==> src/rtl/tcam_rule_loader.sv <==
// Buffers host rule writes in a small FIFO and sequences them onto the TCAM set interface.
// Optional feature macro: TCAM_SEARCH_HOLD_EN (search stall during update plus DRAIN-cycle gap).
module tcam_rule_loader #(
    parameter int IDWID     = 8,
    parameter int TOTALWID  = 125,
    parameter int FIFO_AWID = 2,
    parameter int TIMEOUT   = 64,
    parameter int DRAIN     = 10
) (
    input  logic                clk,
    input  logic                rst,
    input  logic                i_Req_Valid,
    output logic                o_Req_Ready,
    input  logic [IDWID-1:0]    i_Req_ID,
    input  logic [TOTALWID-1:0] i_Req_String,
    output logic [IDWID-1:0]    o_Set_ID,
    output logic [TOTALWID-1:0] o_Set_String,
    output logic                o_Set_Enable,
    input  logic                i_Set_Done,
    output logic                o_Busy,
    output logic                o_Search_Hold,
    output logic [15:0]         o_Update_Count,
    output logic                o_Err_Timeout,
    input  logic                i_Err_Clear
);
    localparam int DEPTH   = 1 << FIFO_AWID;
    localparam int CNT_MAX = (TIMEOUT > DRAIN) ? TIMEOUT : DRAIN;
    localparam int CNTW    = $clog2(CNT_MAX + 1);
`ifdef TCAM_SEARCH_HOLD_EN
    localparam logic HOLD_EN = 1'b1;
    localparam int   GAP_LEN = DRAIN;
`else
    localparam logic HOLD_EN = 1'b0;
    localparam int   GAP_LEN = 1;
`endif
    // The counter is checked one short of TIMEOUT-1 so the flag is visible TIMEOUT cycles after ISSUE.
    localparam logic [CNTW-1:0]      TIMEOUT_LAST = CNTW'(TIMEOUT - 2);
    localparam logic [CNTW-1:0]      GAP_LAST     = CNTW'(GAP_LEN - 1);
    localparam logic [CNTW-1:0]      CNT_ONE      = CNTW'(1'b1);
    localparam logic [FIFO_AWID:0]   PTR_ONE      = {{FIFO_AWID{1'b0}}, 1'b1};

    typedef enum logic [1:0] {
        IDLE  = 2'd0,
        ISSUE = 2'd1,
        WAIT  = 2'd2,
        GAP   = 2'd3
    } state_t;

    state_t                        state_r;
    logic [IDWID+TOTALWID-1:0]     mem_r [DEPTH];
    logic [FIFO_AWID:0]            wr_ptr_r;
    logic [FIFO_AWID:0]            rd_ptr_r;
    logic [CNTW-1:0]               cnt_r;
    logic [IDWID-1:0]              set_id_r;
    logic [TOTALWID-1:0]           set_string_r;
    logic                          set_enable_r;
    logic                          hold_r;
    logic [15:0]                   count_r;
    logic                          err_r;
    logic                          full_s;
    logic                          empty_s;
    logic                          push_s;
    logic                          pop_s;
    logic                          timeout_s;
    logic                          gap_last_s;
    logic [IDWID+TOTALWID-1:0]     head_s;

    assign full_s     = (wr_ptr_r[FIFO_AWID] != rd_ptr_r[FIFO_AWID]) &&
                        (wr_ptr_r[FIFO_AWID-1:0] == rd_ptr_r[FIFO_AWID-1:0]);
    assign empty_s    = (wr_ptr_r == rd_ptr_r);
    assign push_s     = i_Req_Valid && !full_s;
    assign pop_s      = (state_r == IDLE) && !empty_s;
    assign timeout_s  = (state_r == WAIT) && !i_Set_Done && (cnt_r == TIMEOUT_LAST);
    assign gap_last_s = (cnt_r == GAP_LAST);
    assign head_s     = mem_r[rd_ptr_r[FIFO_AWID-1:0]];

    assign o_Req_Ready    = !full_s;
    assign o_Busy         = (state_r != IDLE) || !empty_s;
    assign o_Set_ID       = set_id_r;
    assign o_Set_String   = set_string_r;
    assign o_Set_Enable   = set_enable_r;
    assign o_Search_Hold  = hold_r;
    assign o_Update_Count = count_r;
    assign o_Err_Timeout  = err_r;

    // FIFO storage; contents need no reset because the pointers define validity.
    always_ff @(posedge clk) begin
        if (push_s) begin
            mem_r[wr_ptr_r[FIFO_AWID-1:0]] <= {i_Req_ID, i_Req_String};
        end
    end

    // FIFO pointers, wrapping naturally at FIFO_AWID+1 bits.
    always_ff @(posedge clk or negedge rst) begin
        if (!rst) begin
            wr_ptr_r <= '0;
            rd_ptr_r <= '0;
        end else begin
            if (push_s) wr_ptr_r <= wr_ptr_r + PTR_ONE;
            if (pop_s)  rd_ptr_r <= rd_ptr_r + PTR_ONE;
        end
    end

    // Update sequencer with registered set interface, hold and counters.
    always_ff @(posedge clk or negedge rst) begin
        if (!rst) begin
            state_r      <= IDLE;
            cnt_r        <= '0;
            set_id_r     <= '0;
            set_string_r <= '0;
            set_enable_r <= 1'b0;
            hold_r       <= 1'b0;
            count_r      <= 16'd0;
        end else begin
            case (state_r)
                IDLE: begin
                    if (pop_s) begin
                        {set_id_r, set_string_r} <= head_s;
                        set_enable_r <= 1'b1;
                        hold_r       <= HOLD_EN;
                        state_r      <= ISSUE;
                    end else begin
                        set_enable_r <= 1'b0;
                        hold_r       <= 1'b0;
                    end
                end
                ISSUE: begin
                    set_enable_r <= 1'b0;
                    cnt_r        <= '0;
                    hold_r       <= HOLD_EN;
                    state_r      <= WAIT;
                end
                WAIT: begin
                    hold_r <= HOLD_EN;
                    if (i_Set_Done) begin
                        count_r <= count_r + 16'd1;
                        cnt_r   <= '0;
                        state_r <= GAP;
                    end else if (timeout_s) begin
                        cnt_r   <= '0;
                        state_r <= GAP;
                    end else begin
                        cnt_r <= cnt_r + CNT_ONE;
                    end
                end
                GAP: begin
                    if (gap_last_s) begin
                        cnt_r   <= '0;
                        hold_r  <= 1'b0;
                        state_r <= IDLE;
                    end else begin
                        cnt_r  <= cnt_r + CNT_ONE;
                        hold_r <= HOLD_EN;
                    end
                end
                default: begin
                    set_enable_r <= 1'b0;
                    hold_r       <= 1'b0;
                    state_r      <= IDLE;
                end
            endcase
        end
    end

    // Sticky timeout flag; a timeout in the same cycle as a clear wins.
    always_ff @(posedge clk or negedge rst) begin
        if (!rst) begin
            err_r <= 1'b0;
        end else if (timeout_s) begin
            err_r <= 1'b1;
        end else if (i_Err_Clear) begin
            err_r <= 1'b0;
        end
    end
endmodule

==> config.mk <==
export PLATFORM = asap7
export DESIGN_NAME = tcam_rule_loader
export DESIGN_NICKNAME = d
export VERILOG_FILES = /design/src/rtl/tcam_rule_loader.sv
export SDC_FILE = /design/constraint.sdc
export NUM_CORES = 1
export LEC_CHECK = 0
export ABC_CLOCK_PERIOD_IN_PS = 596
export BUFFER_PORTS_ARGS = -buffer_cell BUFx4_ASAP7_75t_R
export CAP_MARGIN = 40
export CORE_ASPECT_RATIO = 0.75
export CORE_MARGIN = 1
export CORE_UTILIZATION = 38
export CORNER = BC
export CTS_CLUSTER_SIZE = 10
export DETAILED_ROUTE_END_ITERATION = 12
export PLACE_DENSITY = 0.62
export SKIP_LAST_GASP = 1
export SLEW_MARGIN = 5
export SYNTH_ARGS = -nofsm -noshare
export SYNTH_HDL_FRONTEND = slang
export SYNTH_SLANG_ARGS = --single-unit
==> constraint.sdc <==
# times in ps, capacitances in fF
create_clock -name clk -period 596 [get_ports clk]
set_clock_uncertainty 15 [all_clocks]
set_input_delay 29.8 -clock clk [delete_from_list [all_inputs] [get_ports clk]]
set_output_delay 29.8 -clock clk [all_outputs]
set_load 0.5 [all_outputs]
## After elaboration in Yosys (flattened, before gate mapping)

Memory sizes are Yosys's and may differ from the RTL's. A register that Yosys moved wholly into a read port is not among the register bits.
Index checks and enable logic that the tools add are counted.

- Bits in registers: 34
- Memory bits (writable): 532
- Input port bits: 138
- Output and inout bits: 154
- Word-level logic and storage cells: 59
- Memories: 1

- $add $sub $neg: 4
- Equal/unequal tests: 10
- Muxes and demuxes: 16
- Reductions and logical operators: 20

Memories:

| name | words | bits a word | rd ports | clocked after memory_dff | wr ports | line | text |
|---|---|---|---|---|---|---|---|
| mem_r | 4 | 133 | 1 | 1 | 1 | 50 | `logic [IDWID+TOTALWID-1:0] mem_r [DEPTH];` |

Operators with widths:

| kind | count |
|---|---|
| two-way mux 7 bit | 3 |
| case mux 7 bit (3 select lines) | 1 |
| adder 16 x 1 -> 16 bit (second input constant) | 1 |
| two-way mux 2 bit | 4 |
| case mux 2 bit (4 select lines) | 1 |
| adder 7 x 1 -> 7 bit (second input constant) | 1 |
| == test 7 x 6 -> 1 bit (second input constant) | 1 |
| logical NOT 7 bit | 1 |
| adder 3 x 1 -> 3 bit (second input constant) | 2 |
| two-way mux 1 bit | 6 |
| nonzero test 2 bit | 3 |
| logical AND 1 bit | 5 |
| == test 2 bit (second input constant) | 2 |
| logical NOT 1 bit | 4 |
| != test 2 bit (second input constant) | 2 |
| AND reduction 2 bit | 2 |
| OR reduction 4 bit | 1 |
| == test 3 bit | 1 |
| != test 3 bit (second input constant) | 1 |
| AND reduction 3 bit | 1 |
| nonzero test 3 bit | 1 |
| == test 2 x 1 -> 1 bit (second input constant) | 1 |
| == test 2 bit | 1 |
| logical NOT 2 bit | 1 |
| 3 further kinds | 3 |

## Depth between registers and ports, before layout

Gate-level depths: netlist of the first run.

- Depth in word-level cells: 6
- Depth in mapped cells: 9
- Gate-level depth less buffers: 4

## Least setup slack after synthesis of the first run

Ideal clock, no wire load.

- Path type: flip-flop to flip-flop
- Start: reg wr_ptr_r[1]
- End: mem mem_r[3][100] (netlist bit)
- Library setup time: 15.0 ps
- Arrival: 206.6 ps
- Required time: 566.0 ps
- Slack: 359.4 ps
- Stages on the path, launching flop included: 9
- Buffers on the path: 4
- Clock period less this slack: 236.6 ps
- Path through: DFFASRHQNx1 -> XOR2x1 -> OA31x2 -> BUFx3 -> AND3x1 -> BUFx3 -> BUFx6f -> BUFx3 -> OA21x2

- Cells in the longest elaborated chain, start to end: 6

Ends and longest elaborated chain:

| element | line | text |
|---|---|---|
| from (decl) | 51 | `logic [FIFO_AWID:0] wr_ptr_r;` |
| from (signal assigned) | 99 | `if (push_s) wr_ptr_r <= wr_ptr_r + PTR_ONE;` |
| == test 2 bit | 69 | `(wr_ptr_r[FIFO_AWID-1:0] == rd_ptr_r[FIFO_AWID-1:0]);` |
| logical AND 1 bit | 68 | `assign full_s = (wr_ptr_r[FIFO_AWID] != rd_ptr_r[FIFO_AWID]) &&` |
| logical NOT 1 bit | 71 | `assign push_s = i_Req_Valid && !full_s;` |
| logical AND 1 bit | 71 |  |
| two-way mux 1 bit | 88 | `if (push_s) begin` |
| two-way mux 1 bit (not written as such) | 89 | `mem_r[wr_ptr_r[FIFO_AWID-1:0]] <= {i_Req_ID, i_Req_String};` |
| to (decl) | 50 |  |

Parallel ways exist; a longest one is shown, timed or not.

## Worst setup path in the final report of the first run

- Start: reg rd_ptr_r[1]
- End: mem mem_r[1][54] (netlist bit)

- Cells in the longest elaborated chain, start to end: 6

Ends and longest elaborated chain:

| element | line | text |
|---|---|---|
| from (decl) | 52 | `logic [FIFO_AWID:0] rd_ptr_r;` |
| from (signal assigned) | 100 | `if (pop_s) rd_ptr_r <= rd_ptr_r + PTR_ONE;` |
| == test 2 bit | 69 |  |
| logical AND 1 bit | 68 |  |
| logical NOT 1 bit | 71 |  |
| logical AND 1 bit | 71 |  |
| two-way mux 1 bit | 88 |  |
| two-way mux 1 bit (not written as such) | 89 |  |

No other way between the ends.

==> flow_summary.json, run 1 <==
{
  "synth.avg_cell_area_um2": 0.130,
  "power_density_nw_per_um2": 19300,
  "clock-sinks": 698,
  "core_um2": 1200,
  "die_area_um2": 1350,
  "synth_seq_area_share": 0.475,
  "path_cells": "XNOR2x2 -> AO31x2 -> BUFx6f -> OR3x1 -> OA21x2",
  "layout-drive-gt1-share": 0.426,
  "final_area_um2": 579,
  "numPortBuffers": 290,
  "drt_iter0_drc": 751,
  "rows": 111,
  "clk_latency_ps": 81,
  "fin_setup_tns_ps": 0,
  "viasPerCell": 7.17,
  "ys_ff_latch": 698,
  "cts_tree": "built",
  "min_period_over_period": 0.647,
  "dp_hpwl_um": 6330,
  "power.leakage_nw": 337,
  "ys_warn_count": 1,
  "area_growth_pct": 26.0,
  "synthArstFlopShare": 0.238,
  "cts.repair.resized": 0,
  "relSlewSlack": 0.0994,
  "cp_max_fo": 73,
  "clock-root-buffer": "BUFx8",
  "ant_nets": 0,
  "routed_wl_um": 11500,
  "status": "finished clean",
  "fmax_mhz": 2600,
  "gp_congestion": 0.536,
  "clkTransAtPathRegs_ps": 9,
  "whs_ps": 4.98,
  "cts_hold_buf": 782,
  "antennaDiodeCount": 0,
  "seqCellArea_um2": 218,
  "synth_area_leaders": "DFFHQNx1, DFFASRHQNx1, OA21x2",
  "grt_use_total": 0.101,
  "setup_viol": 0,
  "synth_most_common_cell": "INVx1",
  "grt_max_degree": 96,
  "crit_slowest_cell": "DFFASRHQNx1",
  "numCtsBuffers": 79,
  "hold_violations": 0,
  "synth.largest_area_cell": "DFFHQNx1",
  "cp_slowest_stage_delay_ps": 103,
  "overflow": 0,
  "cp.arrival_ps": 441,
  "peakVddDrop_uv": 9480,
  "grt_setup_unrepaired": "no",
  "initial_core_util": 0.382,
  "final_core_util": 0.482,
  "fin_crit_ps": 385,
  "htreeDepth": 3,
  "syn-instance-count": 3526,
  "first_pass_iters": 4,
  "vias": 35461,
  "start_kind": "flop",
  "crit_type": "flop to flop",
  "grt_pass1_wl_um": 17500,
  "synth_ff_type": "DFFHQNx1",
  "syn-cell-area_um2": 459,
  "nets": 4744,
  "clk_path_buf_depth": 3,
  "maxCapViolCount": 0,
  "min_path_type": "primary input to async pin",
  "cts_setup_buffers": 0,
  "multi_input_area_um2": 195,
  "fill_cells": 6102,
  "wl_per_cell_um": 2.33,
  "placed_area_um2": 491,
  "synth_top_area_frac": 0.338,
  "cp.required_ps": 651,
  "drc": 0,
  "endpoint_kind": "flop",
  "die_w_um": 42.1,
  "grt_pass1_vias": 32244,
  "synthDistinctLibCells": 31,
  "synth_common_cells": "INVx1, DFFHQNx1, OA21x2, BUFx2, OR3x1",
  "ios": 292,
  "report.final.slew_viol_count": 0,
  "tightestPinTransition_ps": 288,
  "die_h_um": 32.1
}
path summary, 6_finish.rpt:
| kind | start | end | slack (ps) | depth (start not counted) |
|---|---|---|---|---|
| max | rd_ptr_r[1] | mem_r[1][54] | 211 | 5 |
| min | rst | o_Set_Enable | 5 | 5 |
| max reg2reg | rd_ptr_r[1] | mem_r[1][54] | 211 | 5 |
| min reg2reg | mem_r[2][97] | mem_r[2][97] | 31 | 2 |
| max in group asynchronous | rst | o_Set_String[63] | 441 | 6 |
| min in group clk | i_Req_String[46] | mem_r[2][46] | 9 | 6 |
worst max-delay path: cells and delay by family, from the launching register on:
family	cells	cell delay (ps)
buffers and inverters	1	40
AND/OR/NAND/NOR	1	41
AO/OA/AOI/OAI	2	77
XOR/XNOR	1	43
flip-flops	1	103
state kept, by name (all words and copies together) (netlist names):
signal	cells
mem_r	532
o_Set_String	125
o_Update_Count	16
o_Set_ID	8
cnt_r	7
rd_ptr_r	3
wr_ptr_r	3
state_r	2
o_Err_Timeout	1
o_Set_Enable	1
per-stage QoR:
step | setup WS, ps | power [mW] | instances
2_1_floorplan | 359 | 7.91 | 3691
3_3_place_gp | 215 | 8.66 | 4009
3_5_place_dp | 208 | 8.72 | 4019
4_1_cts | 207 | 11.1 | 4942
5_1_grt | 194 | 11.5 | 4944
6_report | 211 | 11.1 | 4944
report_power, final:
part / total [mW] / switching [mW] / internal, mW
sequential: 3.92 / 0.539 / 3.38
combinational: 5.13 / 2.37 / 2.76
clock: 2.10 / 0.775 / 1.32
total: 11.1 / 3.69 / 7.46
cell usage in the layout, fill, tap and decap left out, types with 2 or more instances in the layout:
cell type	instances
BUFx8	9
TIEHIx1	166
NOR2x1	136
AO32x1	2
OA21x2	403
AO21x1	270
OA31x2	2
OR3x1	277
BUFx16f	86
BUFx2	837
AO22x1	2
XNOR2x2	21
BUFx3	28
NAND2x1	272
OA211x2	268
AND2x2	5
AND2x4	2
DFFASRHQNx1	166
BUFx6f	18
AND4x1	3
INVx1	561
BUFx4	290
AND3x1	4
DFFHQNx1	532
AOI21x1	133
NOR2x2	2
OR4x1	143
OR2x2	4
OR5x1	5
OAI21x1	4
XOR2x2	3
AO31x2	2
kinds of logic after synthesis:
logic type	Yosys count	synth area share
DFF	698	0.475
xor gates and xnor gates	25	0.00876
and+or+nand+nor	856	0.168
AOI/OAI and AO/OA	1087	0.247
other	2	0.000190
buffers and inverters	858	0.101
layer usage:
layer  GRT usage  vias to the layer above  wire, um
M1             -                    13725         -
M2         0.242                    19579      4630
M3         0.206                     1831      5540
M4        0.0231                      324       991
M5        0.0206                        2       342
M6             0                        0         0
M7             0                        -         0
area by class of cell:
type	instances	area share
tie cells	167	0.0126
flip-flops and latches	698	0.377
inverters	562	0.0425
well taps	278	0.0140
clock buffers	139	0.0509
multi-input cells	1968	0.337
repair buffers	1130	0.165
clock inverters	2	0.00101
(Power assumes the default switching activity.)
==> run 2: changes to the inputs <==
- ABC_AREA: not set -> 1
- ABC_CLOCK_PERIOD_IN_PS: 596 -> 400
- clock period: 596 -> 400 ps (I/O delays scaled with it)
==> run 2 against run 1 <==
Compared with the run above: worst setup slack lost 140 ps; via count grew 0.13%; non-clock buffer count grew 173; largest cell class unchanged.
==> flow_summary.json, run 2 <==
{
  "first_pass_iters": 4,
  "syn-instance-count": 3572,
  "drc": 0,
  "area_growth_pct": 28.9,
  "m3_usage": 0.206,
  "mostFrequentLayoutCell": "BUFx2",
  "relSlewSlack": 0.233,
  "layout-drive-gt1-share": 0.368,
  "synthArstFlopShare": 0.238,
  "peakVddDrop_uv": 9120,
  "synth_top_area_frac": 0.332,
  "min_path_type": "primary input to flop",
  "cp.required_ps": 446,
  "fmax_mhz": 3010,
  "synth_seq_area_share": 0.466,
  "use_m4": 0.0230,
  "dp_hpwl_um": 6750,
  "report.final.slew_viol_count": 0,
  "rows": 112,
  "status": "finished clean",
  "fin_setup_tns_ps": 0,
  "finalPower_mw": 16.4,
  "synth_area_leaders": "DFFHQNx1, OAI21x1, DFFASRHQNx1",
  "crit_slowest_cell": "DFFASRHQNx1",
  "dpl.cell_count": 4149,
  "ios": 292,
  "synth.avg_cell_area_um2": 0.131,
  "die_w_um": 42.5,
  "grt-busiest-layer": "M2",
  "final_cell_mix": "BUFx2, INVx1, OAI21x1, DFFHQNx1, AO21x1",
  "route.m4.wl_um": 957,
  "path_cells": "NAND2x2 -> INVx1 -> NAND2x2 -> BUFx6f -> AND2x2 -> AO21x1",
  "grtUsagem2": 0.245,
  "cp_max_fo": 98,
  "clock-sinks": 698,
  "start_kind": "flop",
  "fin_crit_ps": 332,
  "numCtsBuffers": 79,
  "numPortBuffers": 290,
  "synth.largest_area_cell": "DFFHQNx1",
  "grt_max_degree": 99,
  "die_h_um": 32.4,
  "wl_m2_um": 4730,
  "synth_ff_type": "DFFHQNx1",
  "htreeDepth": 3,
  "crit_type": "flop to flop",
  "core_um2": 1220,
  "grt_pass1_vias": 32801,
  "cp.arrival_ps": 378,
  "fill_cells": 6129,
  "grt_setup_unrepaired": "no",
  "final.setup.worst_slack_ps": 67.6,
  "largest_reg_flops": 532,
  "gp_congestion": 0.547,
  "power.leakage_nw": 332,
  "ys_warn_count": 1,
  "hold_violations": 0,
  "synth_most_common_cell": "INVx1",
  "clk_path_buf_depth": 3,
  "die_area_um2": 1380,
  "antennaDiodeCount": 0,
  "crit_path_frequent_cell": "NAND2x2",
  "drt_iter0_drc": 496,
  "tightestPinTransition_ps": 246,
  "syn-cell-area_um2": 468,
  "ant_nets": 0,
  "endpoint_kind": "flop",
  "clk_latency_ps": 81,
  "synth_common_cells": "INVx1, OAI21x1, DFFHQNx1, AO21x1, NAND2x1",
  "m3_length_um": 5570,
  "min_period_over_period": 0.831,
  "vias": 35508,
  "setup_viol": 0,
  "cp_slowest_stage_delay_ps": 58,
  "clkTransAtPathRegs_ps": 9,
  "grt_use_total": 0.102,
  "initial_core_util": 0.382,
  "maxCapViolCount": 0,
  "clock-root-buffer": "BUFx8",
  "whs_ps": 9.40,
  "synthDistinctLibCells": 30,
  "grt_pass1_wl_um": 17800,
  "routed_wl_um": 11600,
  "ys_ff_latch": 698,
  "wl_per_cell_um": 2.23,
  "viasPerCell": 6.81,
  "cts_tree": "built",
  "nets": 5011,
  "dpl_worst_slack_ps": 85.1,
  "overflow": 0,
  "layoutNonFillerInstCount": 5215,
  "power_density_nw_per_um2": 27200
}
-- run 2: cell count changes in the layout (fill, tap and decap cells not counted), sizes merged, moves of 128 or more --
cell   change
OA211    -268
OR4      -142
OA21     -134
INV      +145
OAI21    +607
BUF      +169
AO21     +137
AOI21    -128
OR3      -276
-- run 2: cell families after synthesis --
group | count (synthesis) | share of synthesized area
other | 2 | 0.000187
AOI/OAI and AO/OA | 1431 | 0.330
buffers and inverters | 952 | 0.107
xor gates and xnor gates | 25 | 0.00861
DFF | 698 | 0.466
and+or+nand+nor | 464 | 0.0882
-- run 2: power by group --
| group | total [mW] | internal [mW] | leakage (nW) | switching (mW) |
|---|---|---|---|---|
| Clock | 3.09 | 1.91 | 27.9 | 1.18 |
| Combinational | 7.80 | 3.69 | 206 | 4.11 |
| Sequential | 5.50 | 4.81 | 98.3 | 0.690 |
-- run 2: area by class of cell --
class | count | area [um2] | area share
clock buffers | 135 | 28.2 | 0.0467
clock inverters | 7 | 1.78 | 0.00295
inverters | 704 | 30.9 | 0.0513
multi-input cells | 1920 | 200 | 0.332
flip-flops and latches | 698 | 218 | 0.362
well taps | 281 | 8.19 | 0.0136
tie cells | 167 | 7.30 | 0.0121
repair buffers | 1303 | 108 | 0.180
-- run 2: worst paths after layout --
kind                                  startpoint  slack, ps  cells past startpoint                 to
worst max-delay path                  state_r[1]         68                      6  o_Set_String[121]
worst min-delay path            i_Req_String[39]          9                      7       mem_r[3][39]
worst max register to register        state_r[1]         68                      6  o_Set_String[121]
worst min register to register   o_Set_String[0]         23                      1    o_Set_String[0]
max in group asynchronous                    rst        242                      8   o_Set_String[22]
min in group asynchronous                    rst         10                      7   o_Set_String[84]
-- run 2: per-layer routing --
metal	share of wire	vias to the layer above
M4	0.082	351
M7	0	-
M6	0	0
M3	0.48	1722
M1	-	13845
M5	0.031	0
M2	0.41	19590
-- run 2: stage by stage --
| step | utilization | instance area (um2) |
|---|---|---|
| finish | 0.493 | 603 |
| detailed placement | 0.413 | 505 |
| CTS | 0.489 | 598 |
| floorplan | - | 475 |
| global placement | 0.412 | 503 |
| global route | 0.493 | 603 |
-- run 2: worst max-delay path, delay by kind of cell, from the launching register on --
family,cells,cell delay (ps)
buffers and inverters,2,59
AOI/OAI and AO/OA,1,12
DFF,1,58
and+or+nand+nor,3,89
-- run 2: repair_timing --
action,in CTS,in global routing
hold buffers,860,64
endpoints found under the hold margin,710,53
setup buffers,0,0
==> run 3: changes to the inputs <==
- ABC_CLOCK_PERIOD_IN_PS: 400 -> 340
- clock period: 400 -> 340 ps (I/O delays scaled with it)
==> run 3 against run 2 <==
Compared with the run above: fmax up 2.2%; non-clock buffer count rose by 30; clock-buffer cell count shrank 2; flip-flop and latch count stayed put; critical path depth up 3; sequential share of layout area is 0.19 points lower; routed wire length is 1.4% lower; worst hold slack got worse by 2.3 ps; cell area is 0.53% higher; critical path type unchanged; critical endpoint is now mem_r[3][38]; highest routed layer is now M7.
==> flow_summary.json, run 3 (synthesis results as in run 2) <==
{
  "endpoint_kind": "flop",
  "power_density_nw_per_um2": 31900,
  "htreeDepth": 3,
  "viasPerCell": 6.75,
  "r2r_cells": 9,
  "fin_setup_tns_ps": 0,
  "overflow": 0,
  "status": "finished clean",
  "grt_max_degree": 136,
  "wl_per_cell_um": 2.19,
  "largest_reg_flops": 532,
  "die_area_um2": 1380,
  "peakVddDrop_uv": 10100,
  "first_pass_iters": 4,
  "grt_setup_unrepaired": "no",
  "dp_hpwl_um": 6760,
  "ios": 292,
  "report.final.slew_viol_count": 0,
  "power.leakage_nw": 337,
  "placed_area_um2": 506,
  "final.setup.worst_slack_ps": 14.6,
  "fmax_mhz": 3070,
  "initial_core_util": 0.382,
  "relSlewSlack": 0.391,
  "grt_pass1_vias": 32947,
  "antennaDiodeCount": 0,
  "cp_max_fo": 81,
  "grt_pass1_wl_um": 17700,
  "ant_nets": 0,
  "rows": 112,
  "cts_tree": "built",
  "area_growth_pct": 29.6,
  "clock-sinks": 698,
  "clkTransAtPathRegs_ps": 9,
  "final_area_um2": 606,
  "hold_violations": 0,
  "final_cell_mix": "BUFx2, INVx1, OAI21x1, DFFHQNx1, AO21x1",
  "gp_congestion": 0.540,
  "clk_path_buf_depth": 3,
  "drc": 0,
  "fin_crit_ps": 325,
  "die_w_um": 42.5,
  "drt_iter0_drc": 498,
  "start_kind": "flop",
  "cp.required_ps": 392,
  "tightestPinTransition_ps": 195,
  "die_h_um": 32.4,
  "mostFrequentLayoutCell": "BUFx2",
  "maxCapViolCount": 0,
  "routed_wl_um": 11500,
  "clk_latency_ps": 82,
  "numCtsBuffers": 79,
  "vias": 35336,
  "nets": 5041,
  "crit_type": "flop to flop",
  "numPortBuffers": 290,
  "min_path_type": "primary input to async pin",
  "cp.arrival_ps": 378,
  "layout-drive-gt1-share": 0.373,
  "grt_use_total": 0.100,
  "dpl_worst_slack_ps": 23.4,
  "core_um2": 1220,
  "setup_viol": 0,
  "clock-root-buffer": "BUFx8",
  "min_period_over_period": 0.957
}
## run 3: cell types whose count changed in the layout (fill, tap and decap cells not counted)
cell / delta
CKINVDCx12: -1
INVx2: -1
AO22x1: -8
BUFx16f: +2
BUFx24: +4
BUFx8: -1
BUFx6f: +6
AO22x2: +8
INVx8: -3
INVx3: +1
CKINVDCx16: -1
BUFx2: +17
## run 3: layout make-up
| cell class | instances | area (um2) |
|---|---|---|
| tie | 167 | 7.30 |
| sequential | 698 | 218 |
| tap | 281 | 8.19 |
| clock buffer | 133 | 29.2 |
| timing repair buffer | 1333 | 112 |
| inverter | 704 | 30.9 |
| clock inverter | 2 | 0.525 |
| multi-input combinational | 1920 | 200 |
| fill | 6153 | 617 |
## run 3: path summary, 6_finish.rpt
check / from / endpoint / slack, ps
worst max-delay path: rd_ptr_r[0] / mem_r[3][38] / 15
worst min-delay path: rst / o_Set_String[107] / 7
worst max register to register: rd_ptr_r[0] / mem_r[3][38] / 15
worst min register to register: o_Set_String[100] / o_Set_String[100] / 23
max in group asynchronous: rst / o_Set_String[11] / 192
min in group clk: i_Req_String[73] / mem_r[2][73] / 7
## run 3: metrics by stage
step	hold WS (ps)	power (mW)	instances	utilization
2_1_floorplan	-14.9	13.6	3737	-
3_3_place_gp	13.5	15.1	4151	0.413
3_5_place_dp	13.5	15.1	4153	0.414
4_1_cts	-61.6	19.3	5149	0.489
5_1_grt	0.544	20.1	5238	0.495
6_report	7.06	19.4	5238	0.495
## run 3: critical path: stages, from the launching register on
cell and delay [ps]:
DFFASRHQNx1 52, BUFx3 19, XOR2x1 17, NOR2x1 18
AOI21x1 32, NAND2x2 23, BUFx24 28, NAND2x1 26
OA21x2 19, BUFx2 13
## run 3: repair_timing
item,CTS,global route
endpoints found under the setup margin,0,32
setup buffers,0,2
resized for setup,0,15
hold endpoints to repair,722,73
hold buffers,861,86
## run 3: per-layer routing
layer  wire length [um]  track usage
M2                 4590        0.237
M3                 5580        0.208
M4                  938       0.0228
M5                  360       0.0202
M6                    0            0
M7                    1            0
## run 3: report_power, final
| group | total (mW) | internal, mW | leakage (nW) | switching, mW |
|---|---|---|---|---|
| sequential | 6.47 | 5.66 | 98.3 | 0.807 |
| clock | 3.66 | 2.32 | 28.3 | 1.34 |
| combinational | 9.23 | 4.39 | 210 | 4.84 |
